File: config.mk
export PLATFORM = asap7
export DESIGN_NAME = ex_csa_accum_pipe_flat
export DESIGN_NICKNAME = d
export VERILOG_FILES = /design/src/rtl/ex_csa_accum_pipe_if.sv /design/src/rtl/ex_csa_accum_pipe.sv /design/src/flat_wrapper.sv
export SDC_FILE = /design/constraint.sdc
export NUM_CORES = 1
export LEC_CHECK = 0
export CAP_MARGIN = 20
export CORE_ASPECT_RATIO = 1.75
export CORE_UTILIZATION = 60
export CORNER = BC
export CTS_BUF_LIST = BUFx16f_ASAP7_75t_R
export CTS_CLUSTER_DIAMETER = 50
export DETAILED_ROUTE_END_ITERATION = 10
export DONT_BUFFER_PORTS = 1
export PLACE_DENSITY_LB_ADDON = 0.1
export SETUP_SLACK_MARGIN = 5.0
export SKIP_CTS_REPAIR_TIMING = 1
export SYNTH_ARGS = -nofsm -noshare
export SYNTH_HDL_FRONTEND = slang
export SYNTH_SLANG_ARGS = --single-unit
File: constraint.sdc
# times in ps, capacitances in fF
create_clock -name clock -period 1050 [get_ports clock]
set_input_delay 105 -clock clock [delete_from_list [all_inputs] [get_ports clock]]
set_output_delay 105 -clock clock [all_outputs]
set_load 2 [all_outputs]
File: src/rtl/ex_csa_accum_pipe_if.sv
// Operand-beat / result handshake bundle for the carry-save accumulator.
// The master drives operand beats and consumes results; the slave is the accumulator.
interface ex_csa_accum_pipe_if #(
   parameter int WIDTH = 64
);
   logic             inValid;
   logic             inReady;
   logic [WIDTH-1:0] inA;
   logic [WIDTH-1:0] inB;
   logic [WIDTH-1:0] inC;
   logic             inLast;
   logic             outValid;
   logic             outReady;
   logic [WIDTH-1:0] outSum;
   logic [15:0]      outBeats;

   modport master (
      output inValid, inA, inB, inC, inLast, outReady,
      input  inReady, outValid, outSum, outBeats
   );

   modport slave (
      input  inValid, inA, inB, inC, inLast, outReady,
      output inReady, outValid, outSum, outBeats
   );
endinterface

File: src/rtl/ex_csa_accum_pipe.sv
// Multi-beat carry-save accumulator: three operands per beat folded into a redundant
// sum/carry pair, resolved at the end by a chunked carry-propagate add.
module ex_csa_accum_pipe #(
   parameter int WIDTH = 64,
   parameter int CHUNK = 16
) (
   input logic               clock,
   input logic               reset,
   ex_csa_accum_pipe_if.slave bus
);
   localparam int NCH = WIDTH / CHUNK;
   localparam int KW  = $clog2(NCH + 1);

   typedef enum logic [1:0] {IDLE, ACCUM, RESOLVE, OUTPUT} state_t;

   state_t           state_q, state_d;
   logic [WIDTH-1:0] accS_q, accS_d;
   logic [WIDTH-1:0] accC_q, accC_d;
   logic [WIDTH-1:0] outSum_q, outSum_d;
   logic [15:0]      beats_q, beats_d;
   logic [15:0]      outBeats_q, outBeats_d;
   logic [KW-1:0]    k_q, k_d;
   logic             cin_q, cin_d;
   logic             outValid_q, outValid_d;

   logic             inReady;
   logic             accept;
   logic [WIDTH-1:0] p, q, s1, c1, s2, c2;
   int               shamt;
   logic [WIDTH-1:0] sShift, cShift, chunkMask, chunkBits;
   logic [CHUNK:0]   chunkSum;

   assign inReady = (state_q == IDLE) || (state_q == ACCUM);
   assign accept  = bus.inValid && inReady;

   // Beat operands go through a 3:2 stage, then a 4:2 stage built from two more 3:2s.
   assign p  = bus.inA ^ bus.inB ^ bus.inC;
   assign q  = ((bus.inA & bus.inB) | (bus.inA & bus.inC) | (bus.inB & bus.inC)) << 1;
   assign s1 = p ^ q ^ accS_q;
   assign c1 = ((p & q) | (p & accS_q) | (q & accS_q)) << 1;
   assign s2 = s1 ^ c1 ^ accC_q;
   assign c2 = ((s1 & c1) | (s1 & accC_q) | (c1 & accC_q)) << 1;

   assign shamt     = int'(k_q) * CHUNK;
   assign sShift    = accS_q >> shamt;
   assign cShift    = accC_q >> shamt;
   assign chunkSum  = {1'b0, sShift[CHUNK-1:0]} + {1'b0, cShift[CHUNK-1:0]}
                    + {{CHUNK{1'b0}}, cin_q};
   assign chunkMask = WIDTH'({CHUNK{1'b1}}) << shamt;
   assign chunkBits = WIDTH'(chunkSum[CHUNK-1:0]) << shamt;

   // k_q == NCH is a settling step after the last chunk, giving the NCH+1 cycle latency.
   always_comb begin
      state_d    = state_q;
      accS_d     = accS_q;
      accC_d     = accC_q;
      outSum_d   = outSum_q;
      beats_d    = beats_q;
      outBeats_d = outBeats_q;
      k_d        = k_q;
      cin_d      = cin_q;
      outValid_d = outValid_q;
      case (state_q)
         IDLE, ACCUM: begin
            if (accept) begin
               accS_d  = s2;
               accC_d  = c2;
               beats_d = (beats_q == 16'hFFFF) ? beats_q : beats_q + 16'd1;
               if (bus.inLast) begin
                  state_d = RESOLVE;
                  k_d     = '0;
                  cin_d   = 1'b0;
               end else begin
                  state_d = ACCUM;
               end
            end
         end
         RESOLVE: begin
            if (k_q == KW'(NCH)) begin
               state_d    = OUTPUT;
               outValid_d = 1'b1;
               outBeats_d = beats_q;
            end else begin
               outSum_d = (outSum_q & ~chunkMask) | chunkBits;
               cin_d    = chunkSum[CHUNK];
               k_d      = k_q + KW'(1);
            end
         end
         OUTPUT: begin
            if (bus.outReady) begin
               state_d    = IDLE;
               outValid_d = 1'b0;
               accS_d     = '0;
               accC_d     = '0;
               beats_d    = '0;
            end
         end
         default: state_d = IDLE;
      endcase
   end

   always_ff @(posedge clock or posedge reset) begin
      if (reset) begin
         state_q    <= IDLE;
         accS_q     <= '0;
         accC_q     <= '0;
         outSum_q   <= '0;
         beats_q    <= '0;
         outBeats_q <= '0;
         k_q        <= '0;
         cin_q      <= 1'b0;
         outValid_q <= 1'b0;
      end else begin
         state_q    <= state_d;
         accS_q     <= accS_d;
         accC_q     <= accC_d;
         outSum_q   <= outSum_d;
         beats_q    <= beats_d;
         outBeats_q <= outBeats_d;
         k_q        <= k_d;
         cin_q      <= cin_d;
         outValid_q <= outValid_d;
      end
   end

   assign bus.inReady  = inReady;
   assign bus.outValid = outValid_q;
   assign bus.outSum   = outSum_q;
   assign bus.outBeats = outBeats_q;
endmodule

File: src/flat_wrapper.sv
// flat-port wrapper written by rule: the top's interface ports become plain ports
module ex_csa_accum_pipe_flat 
#(
   parameter int WIDTH = 64,
   parameter int CHUNK = 16
)
  (clock, reset, bus_inValid, bus_inA, bus_inB, bus_inC, bus_inLast, bus_outReady, bus_inReady, bus_outValid, bus_outSum, bus_outBeats);
  ex_csa_accum_pipe_if #(.WIDTH(WIDTH)) bus_i ();
  input logic clock;
  input logic reset;
  input wire logic [$bits(bus_i.inValid)-1:0] bus_inValid;
  input wire logic [$bits(bus_i.inA)-1:0] bus_inA;
  input wire logic [$bits(bus_i.inB)-1:0] bus_inB;
  input wire logic [$bits(bus_i.inC)-1:0] bus_inC;
  input wire logic [$bits(bus_i.inLast)-1:0] bus_inLast;
  input wire logic [$bits(bus_i.outReady)-1:0] bus_outReady;
  output wire logic [$bits(bus_i.inReady)-1:0] bus_inReady;
  output wire logic [$bits(bus_i.outValid)-1:0] bus_outValid;
  output wire logic [$bits(bus_i.outSum)-1:0] bus_outSum;
  output wire logic [$bits(bus_i.outBeats)-1:0] bus_outBeats;
  assign bus_i.inValid = bus_inValid;
  assign bus_i.inA = bus_inA;
  assign bus_i.inB = bus_inB;
  assign bus_i.inC = bus_inC;
  assign bus_i.inLast = bus_inLast;
  assign bus_i.outReady = bus_outReady;
  assign bus_inReady = bus_i.inReady;
  assign bus_outValid = bus_i.outValid;
  assign bus_outSum = bus_i.outSum;
  assign bus_outBeats = bus_i.outBeats;
  ex_csa_accum_pipe #(.WIDTH(WIDTH), .CHUNK(CHUNK)) u_core (.clock(clock), .reset(reset), .bus(bus_i));
endmodule
; ---- Word-level counts from Yosys, hierarchy flattened
; Cells that the tools add are included.
[word_totals]
regBits = 231
inputBits = 197
[classes]
bitwise = 25
n_mux = 25
add_sub_neg = 4
n_reduce_logical = 14
shift = 4
eq_ne = 11
[ops]
columns = operator, n
row1 = 63-bit AND, 9
row2 = 64-bit XOR, 6
row3 = 63-bit bitwise OR, 6
row4 = 64-bit one-hot mux with 2 select lines, 2
row5 = 64-bit 2-to-1 mux, 3
row6 = 64-bit by 7-bit >> shifter with 16-bit output, 2
row7 = 64-bit AND, 1
row8 = 64-bit NOT, 1
row9 = 64-bit bitwise OR, 1
row10 = 16-bit by 7-bit left shift with 64-bit output, 1
row11 = "16-bit by 7-bit left shift with 64-bit output, first input constant", 1
row12 = 16-bit 2-to-1 mux, 3
row13 = 16-bit one-hot mux with 2 select lines, 1
row14 = 16-bit by 16-bit adder with 17-bit output, 1
row15 = 17-bit by 1-bit adder with 17-bit output, 1
row16 = "16-bit by 1-bit adder with 16-bit output, second input constant", 1
row17 = "16-bit == test, second input constant", 1
row18 = 3-bit 2-to-1 mux, 3
row19 = 3-bit AND reduction, 3
row20 = 2-bit 2-to-1 mux, 4
row21 = "2-bit inequality test, second input constant", 4
row22 = 4-bit AND reduction, 2
row23 = 2-bit one-hot mux with 3 select lines, 1
row24 = 3-bit one-hot mux with 2 select lines, 1
row25 = other kinds (14), 24

; ---- Logic depth before layout (Yosys ltp)
; Gate-level depths: netlist (run 1).
[depth]
word_depth = 11
mapped_depth = 17
depth_no_buf = 14

; ---- Least setup slack after synthesis (run 1)
; No wires, ideal clock.
[synth_path]
kind = register to register
start = reg u_core.k_q[2]
end = reg u_core.outSum_q[57], in the netlist u_core.bus.outSum[57]
period_less_slack_ps = 407.1
arrival_ps = 392.4
t_required_ps = 1035.3
setup_ps = 14.7
path_buffers = 6
stages_incl_launch_ff = 17
slack_ps = 642.9
cell_sequence = DFFASRHQNx1 BUFx2 BUFx2 BUFx2 BUFx2 BUFx2 BUFx2 OA21x2 FAx1 INVx1 OR3x1 AO221x1 OA211x2 AO221x1 AO32x1 XOR2x2 AO21x1
[synth_via]
elab_chain_len = 5
word_cells_on_any_way = 12
cone_classes = add/sub (2) / eq/ne (1) / shift (4) / bitwise (4) / reduce/logical (1)
[synth_lines]
columns = item, line
row1 = "start, declared", ex_csa_accum_pipe.sv:22  ; logic [KW-1:0] k_q, k_d;
row2 = "start signal, assigned", ex_csa_accum_pipe.sv:120  ; k_q <= k_d;
row3 = 64-bit by 7-bit >> shifter with 16-bit output (on tied branches), "ex_csa_accum_pipe.sv:45, ex_csa_accum_pipe.sv:46"
row4 = 16-bit by 16-bit adder with 17-bit output, ex_csa_accum_pipe.sv:47  ; assign chunkSum = {1'b0, sShift[CHUNK-1:0]} + {1'b0, cShift[CHUNK-1:0]}
row5 = 17-bit by 1-bit adder with 17-bit output, ex_csa_accum_pipe.sv:48  ; + {{CHUNK{1'b0}}, cin_q};
row6 = 16-bit by 7-bit left shift with 64-bit output, ex_csa_accum_pipe.sv:50  ; assign chunkBits = WIDTH'(chunkSum[CHUNK-1:0]) << shamt;
row7 = 64-bit bitwise OR, ex_csa_accum_pipe.sv:84  ; outSum_d = (outSum_q & ~chunkMask) | chunkBits;
row8 = "end signal, assigned", ex_csa_accum_pipe.sv:117  ; outSum_q <= outSum_d;
row9 = "end, declared", ex_csa_accum_pipe.sv:19  ; logic [WIDTH-1:0] outSum_q, outSum_d;
; Parallel ways exist; a longest one is shown, timed or not.
; A chain may end at the register's enable or synchronous reset.

; ---- Worst setup path in the final report (run 1)
[layout_path]
start = reg u_core.state_q[1]
end = reg u_core.beats_q[9]
[layout_via]
elab_chain_len = 5
word_cells_on_any_way = 12
cone_classes = eq/ne (5) / mux (1) / reduce/logical (6)
[layout_lines]
columns = item, line
row1 = "start, declared", ex_csa_accum_pipe.sv:16  ; state_t state_q, state_d;
row2 = "start signal, assigned", ex_csa_accum_pipe.sv:114  ; state_q <= state_d;
row3 = 2-bit by 1-bit == test with 1-bit output / 2-bit logical NOT (equally long branches), "ex_csa_accum_pipe.sv:33, ex_csa_accum_pipe.sv:63"
row4 = 1-bit logical OR, ex_csa_accum_pipe.sv:33  ; assign inReady = (state_q == IDLE) || (state_q == ACCUM);
row5 = 1-bit logical AND, ex_csa_accum_pipe.sv:34  ; assign accept = bus.inValid && inReady;
row6 = 2-bit by 1-bit inequality test with 1-bit output (no line), --
row7 = 4-bit AND reduction (no line), --
row8 = "end signal, assigned", ex_csa_accum_pipe.sv:118  ; beats_q <= beats_d;
row9 = "end, declared", ex_csa_accum_pipe.sv:20  ; logic [15:0] beats_q, beats_d;
; Parallel ways exist; a longest one is shown, timed or not.

==> results.cfg, run 1 <==
[sta]
timing.hold.ws_ps = 44.4
skew_ps = 8.32
finalSetupTns_ps = 0
max-slew-margin-rel = 0.296
fin_crit_sh = 0.484
period_minus_slack_ps = 509
tightest_slew_ps = 225
rsz0062_at_grt = no
drv_slew = 0
hold_violations = 0
fmax_mhz = 1970
setup_violations = 0

[synthesis]
ys_types = 38
yosysSeqAreaShare = 0.352
synthCells = 1813
async_flop_share = 1.00
synth.avg_cell_area_um2 = 0.136
mappedNetlistArea_um2 = 247
yosys_warnings = 1
synthFlopType = DFFASRHQNx1
ys_ff_latch = 229

[clocking]
cts_root_buf = BUFx16f
cts.htree.levels = 1
insertion_delay_ps = 58
cts_sinks = 229
clk_path_buf_depth = 3
clk_pin_slew_worst_paths_ps = 14
cts-buffers-inserted = 13
cts_tree = done

[placed_design]
dpl.hpwl_mm = 4.16
place_congestion = 0.616
io_buffers = 0

[floorplan]
die_area_um2 = 499
die_y_um = 28.8
io_pins = 279
start_util = 0.604
die_width_um = 17.3
rows = 99
coreArea_um2 = 408

[pwr]
peakVddDrop_uv = 3780
leakage_nw = 137
power_density_nw_per_um2 = 10200

[global_routing]
grt_max_degree = 117
overflow = 0
track_usage = 0.126
grt_pass1_vias = 15400
grt_pass1_wl_mm = 8.14

[setup_path]
crit_top_cell = NAND2x1
critPathMaxStageDelay_ps = 124
crit_type = flop to flop
required_ps = 1089
cp-start-kind = flop
crit_arrival_ps = 548
cpMaxStageDelayCell = DFFASRHQNx1
path_cells = NAND2x1 > NAND2x1 > OAI21x1 > OR2x6 > OR3x1 > AOI21x1
cp-end-kind = flop
cp_max_fo = 38

[cells_and_area]
drive_above_1_share = 0.248
area_growth_syn_to_layout_pct = 6.18
fin_nets = 2295
n_antenna_cell = 0
nFillCells = 2197

[route]
dr.pass1.iters = 4
drt-total-wl_mm = 5.28
drcViolationCount = 0
num_vias = 16300
drtIter0Drc = 405
via_per_inst = 7.48
wl_per_cell_um = 2.43
ant_nets = 0

[hold_path]
hold_path.class = flop to flop

[flow_run]
max-cap-violations = 0

[run_status]
outcome = completed
==> cell usage in the layout (no fill, tap or decap), drive strengths merged <==
master     count
OA31           2
OA211         46
AO221          3
OR4           16
NAND3          1
AND2          84
OAI22         14
AO211         14
AND4          11
BUF           23
OA22           5
OA21          70
CKINVDC        2
OR5            2
NOR2          14
OAI21         16
OR2           17
XNOR2         76
DFFASRHQN    229
XOR2          71
FA           127
AND3          18
OR3           19
AO22           2
AOI221         1
AOI211        17
AOI21         11
AOI22          1
NAND2         89
NOR3           6
AO21          97
TIEHI        229
AO32         116
INV          455
MAJ           69
AO31           4
==> sequential cells by signal (all words and copies together) (netlist names) <==
name	cells
u_core.accS_q	64
u_core.bus.outSum	64
u_core.accC_q	62
u_core.beats_q	16
u_core.bus.outBeats	16
u_core.k_q	3
u_core.state_q	2
u_core.bus.outValid	1
u_core.cin_q	1
==> layout make-up <==
class                           count  area (um2)  area share
Sequential cell                   229        86.8       0.332
Tie cell                          229        10.0      0.0383
Inverter                          449        19.7      0.0751
Clock inverter                      8        1.27     0.00484
Timing Repair Buffer               10        1.17     0.00446
Tap cell                          198        5.77      0.0221
Multi-Input combinational cell   1039         133       0.508
Clock buffer                       13        4.17      0.0159
==> worst paths after layout <==
check | start | end | slack, ps | cells after the start
max in group asynchronous | reset | u_core.accS_q[52]$_DFFE_PP0P_ | 814 | 3
worst max register to register | u_core.state_q[1]$_DFFE_PP0P_ | u_core.beats_q[9]$_DFFE_PP0P_ | 541 | 6
worst min register to register | u_core.beats_q[3]$_DFFE_PP0P_ | u_core.beats_q[3]$_DFFE_PP0P_ | 44 | 1
worst min-delay path | u_core.beats_q[3]$_DFFE_PP0P_ | u_core.beats_q[3]$_DFFE_PP0P_ | 44 | 1
min in group asynchronous | reset | u_core.accS_q[62]$_DFFE_PP0P_ | 55 | 1
worst max-delay path | u_core.state_q[1]$_DFFE_PP0P_ | u_core.beats_q[9]$_DFFE_PP0P_ | 541 | 6
==> layer usage <==
metal | part of all wire | routed length, um | vias to the layer above | track usage
M7 | 0 | 0 | - | 0
M6 | 0 | 0 | 0 | 0
M5 | 0.028 | 150 | 0 | 0.0252
M4 | 0.099 | 525 | 128 | 0.0265
M3 | 0.55 | 2910 | 1088 | 0.288
M2 | 0.32 | 1690 | 9379 | 0.273
M1 | - | - | 5673 | -
==> logic make-up (layout without fill, tap and decap cells) <==
kind of cell / after synthesis / after routing / synth area share
buffers and inverters: 544 / 480 / 0.109
AOI/OAI and AO/OA: 419 / 419 / 0.199
and+or+nand+nor: 277 / 277 / 0.103
DFF: 229 / 229 / 0.352
adders and majority gates: 196 / 196 / 0.142
xor gates and xnor gates: 147 / 147 / 0.0956
other: 1 / 229 / 0.000177
==> cells in the mapped netlist (2+ instances only) <==
cell | n | area [um2]
OR2x2 | 16 | 1.40
BUFx2 | 92 | 6.71
INVx1 | 449 | 19.6
OA22x2 | 5 | 0.729
OA211x2 | 46 | 5.37
AND2x2 | 84 | 7.35
AOI21x1 | 11 | 1.28
XNOR2x2 | 76 | 12.2
DFFASRHQNx1 | 229 | 86.8
AO32x1 | 116 | 13.5
AOI211x1 | 17 | 2.97
NOR2x1 | 14 | 1.22
OA31x2 | 2 | 0.437
AO221x1 | 3 | 0.437
OR5x1 | 2 | 0.233
NOR3x1 | 6 | 0.962
AO211x2 | 14 | 3.27
MAJx2 | 69 | 9.05
AND4x1 | 11 | 1.12
XOR2x2 | 71 | 11.4
FAx1 | 127 | 25.9
NAND2x1 | 89 | 7.79
OA21x2 | 70 | 7.14
AO31x2 | 4 | 0.933
AND3x1 | 18 | 1.57
AO21x1 | 97 | 8.49
OAI21x1 | 16 | 1.87
OAI22x1 | 14 | 2.04
OR4x1 | 16 | 1.63
AO22x1 | 2 | 0.262
BUFx3 | 2 | 0.175
OR3x1 | 19 | 1.66
==> worst max-delay path, delay by kind of cell (launching register included) <==
kind / cells / cell delay (ps)
AO/OA/AOI/OAI: 2 / 82
AND/OR/NAND/NOR: 4 / 270
flip-flops: 1 / 124
==> stage by stage <==
step	total power, mW	setup slack, ps	utilization	area, um2	instances
finish	2.67	541	0.641	262	2175
CTS	2.67	548	0.641	262	2175
floorplan	2.28	510	-	257	2041
global route	2.76	523	0.641	262	2175
global placement	2.40	558	0.627	256	2153
detailed placement	2.42	550	0.628	256	2154
==> power by group <==
part           switching (mW)  internal (mW)  total, mW
clock network           0.126          0.121      0.247
logic                   0.853          0.923       1.78
registers               0.139          0.511      0.651
total                    1.12           1.55       2.67
No activity file was read; power rests on OpenSTA's default activity.
==> inputs of run 2 (changes only) <==
--- a/config.mk
+++ b/config.mk
@@ -5,6 +5,7 @@
 export SDC_FILE = /design/constraint.sdc
 export NUM_CORES = 1
 export LEC_CHECK = 0
+export ABC_AREA = 1
 export CAP_MARGIN = 20
 export CORE_ASPECT_RATIO = 1.75
 export CORE_UTILIZATION = 60
==> constraint.sdc (replaced) <==
# times in ps, capacitances in fF
create_clock -name clock -period 523 [get_ports clock]
set_input_delay 52.3 -clock clock [delete_from_list [all_inputs] [get_ports clock]]
set_output_delay 52.3 -clock clock [all_outputs]
set_load 2 [all_outputs]
==> run 2 against run 1 <==
Compared with the run above: combinational power increased by 97%; wire length decreased by 0.32%; total power increased by 93%.
==> results.cfg, run 2 <==
[sta]
drv_slew = 0
hold_violations = 0
finalSetupTns_ps = 0
period_minus_slack_ps = 400
max-slew-margin-rel = 0.325
skew_ps = 6.49
fin_crit_sh = 0.765
tightest_slew_ps = 216
setup_violations = 0
rsz0062_at_grt = no
fmax_mhz = 2500

[floorplan]
start_util = 0.607
coreArea_um2 = 434
die_width_um = 17.8
die_area_um2 = 530
rows = 102
die_y_um = 29.7
io_pins = 279

[clocking]
insertion_delay_ps = 57
cts_sinks = 229
cts_tree = done
cts_root_buf = BUFx16f
cts.htree.levels = 1
clk_pin_slew_worst_paths_ps = 21
cts-buffers-inserted = 13
clk_path_buf_depth = 3

[synthesis]
synth.avg_cell_area_um2 = 0.132
synth_most_common_cell = INVx1
ys_types = 35
mappedNetlistArea_um2 = 263
synthCells = 1996
synthTopCellsByCount = 476 x INVx1, 229 x DFFASRHQNx1, 208 x NOR2x1, 149 x XOR2x2, 144 x OAI21x1
synth_top_area_cell = DFFASRHQNx1
ys_ff_latch = 229
async_flop_share = 1.00
synth_top_area_frac = 0.329
synthTopCellsByArea = DFFASRHQNx1 33%, FAx1 9.8%, XOR2x2 9.1%
yosys_warnings = 1
yosysSeqAreaShare = 0.329
synthFlopType = DFFASRHQNx1

[pwr]
seq_power_share = 0.231
power_switching_mw = 2.34
clockPowerShare = 0.091
leakage_nw = 141
power_mw = 5.17
p_int_mw = 2.82
swShare = 0.454
peakVddDrop_uv = 8390
p_comb_frac = 0.679
power_density_nw_per_um2 = 18600

[route]
drcViolationCount = 0
ant_nets = 0
drt-total-wl_mm = 5.26
dr.pass1.iters = 4
via_per_inst = 7.00
num_vias = 16700
wl_per_cell_um = 2.20
drtIter0Drc = 343

[placed_design]
io_buffers = 0
place_congestion = 0.588
dpl.hpwl_mm = 4.31

[setup_path]
r2r_end = u_core.bus.outSum[44]$_DFFE_PP0P_
critPathMaxStageDelay_ps = 111
cp-start-kind = flop
cp_num_cells = 10
path_delay_family = flip-flops
reg2reg_from = u_core.k_q[2]$_DFFE_PP0P_
required_ps = 560
startpoint = u_core.k_q[2]$_DFFE_PP0P_
path_buf_inv = 2
crit_arrival_ps = 437
cpMaxStageDelayCell = DFFASRHQNx1
cp_max_fo = 28
crit_type = flop to flop
path_cells = INVx3 > AOI21x1 > FAx1 > INVx1 > OAI21x1 > AOI21x1 > NAND3x2 > NAND3x1 > NAND2x2 > AOI21x1
cp-end-kind = flop
endpoint = u_core.bus.outSum[44]$_DFFE_PP0P_
regToRegSetupSlack_ps = 123
rr_worst_depth = 10
crit_top_cell = AOI21x1

[cells_and_area]
area_growth_syn_to_layout_pct = 5.61
fin_nets = 2503
final_cell_mix = 476 x INVx1, 229 x DFFASRHQNx1, 229 x TIEHIx1, 208 x NOR2x1, 149 x XOR2x2
n_antenna_cell = 0
drive_above_1_share = 0.136
layout_commonest_cell = INVx1

[flow_run]
max-cap-violations = 0

[run_status]
outcome = completed

[global_routing]
overflow = 0
track_usage = 0.121
grt_max_degree = 128
grt_pass1_wl_mm = 8.40
grt_pass1_vias = 15900

[hold_path]
hold_path.class = input pin to flop
[run 2: changes by cell type after synthesis, sizes merged, moves of 63 or more]
cell,before,now
AND2,84,17
AO22,2,70
OAI21,16,144
MAJ,69,1
AOI21,11,90
XOR2,71,149
XNOR2,76,13
NOR2,14,215
[run 2: through the flow]
| stage | instances | utilization | hold WS, ps | setup slack [ps] | instance area (um2) |
|---|---|---|---|---|---|
| after global placement | 2365 | 0.629 | 44.8 | 129 | 273 |
| after CTS | 2385 | 0.640 | -12.2 | 123 | 278 |
| after global routing | 2387 | 0.641 | 1.60 | 109 | 278 |
| after floorplan | 2224 | - | 42.0 | 36.0 | 273 |
| after detailed placement | 2366 | 0.629 | 45.5 | 126 | 273 |
| final | 2387 | 0.641 | 3.53 | 123 | 278 |
[run 2: power by group through the flow]
stage / logic [mW] / registers [mW] / clock network, mW
floorplan: 3.30 / 1.17 / 0
global placement: 3.44 / 1.21 / 0
detailed placement: 3.49 / 1.21 / 0
CTS: 3.50 / 1.20 / 0.473
global route: 3.65 / 1.21 / 0.489
finish: 3.51 / 1.19 / 0.468
[run 2: final cells by class]
cell class,count,area [um2]
repair buffers,13,1.46
fillers,2321,156
multi-input cells,1208,148
clock buffers,13,4.17
well taps,204,5.95
flip-flops and latches,229,86.8
clock inverters,6,0.642
inverters,485,21.5
tie cells,229,10.0
[run 2: logic make-up (layout without fill, tap and decap cells)]
family / count (synthesis) / after routing / synth area share
xor gates and xnor gates: 162 / 162 / 0.0986
buffers and inverters: 558 / 517 / 0.110
and+or+nand+nor: 443 / 443 / 0.159
AOI/OAI and AO/OA: 475 / 475 / 0.204
adders and majority gates: 128 / 128 / 0.0989
DFF: 229 / 229 / 0.329
other: 1 / 229 / 0.000166
[run 2: how the worst min path moves through the flow]
stage / startpoint / to / cells after the start
after global routing: bus_outReady / u_core.bus.outValid$_DFFE_PP0P_ / 2
after floorplan: u_core.beats_q[15]$_DFFE_PP0P_ / u_core.beats_q[15]$_DFFE_PP0P_ / 1
after detailed placement: u_core.beats_q[15]$_DFFE_PP0P_ / u_core.beats_q[15]$_DFFE_PP0P_ / 1
final: bus_outReady / u_core.bus.outValid$_DFFE_PP0P_ / 2
after CTS: bus_outReady / u_core.state_q[1]$_DFFE_PP0P_ / 1
after global placement: u_core.beats_q[15]$_DFFE_PP0P_ / u_core.beats_q[15]$_DFFE_PP0P_ / 1
[run 2: metal layers]
metal / wire [um] / vias up / track usage
M7: 0 / - / 0
M6: 0 / 0 / 0
M2: 1700 / 9539 / 0.263
M3: 2890 / 1002 / 0.270
M4: 473 / 147 / 0.0251
M5: 200 / 0 / 0.0300
M1: - / 6028 / -
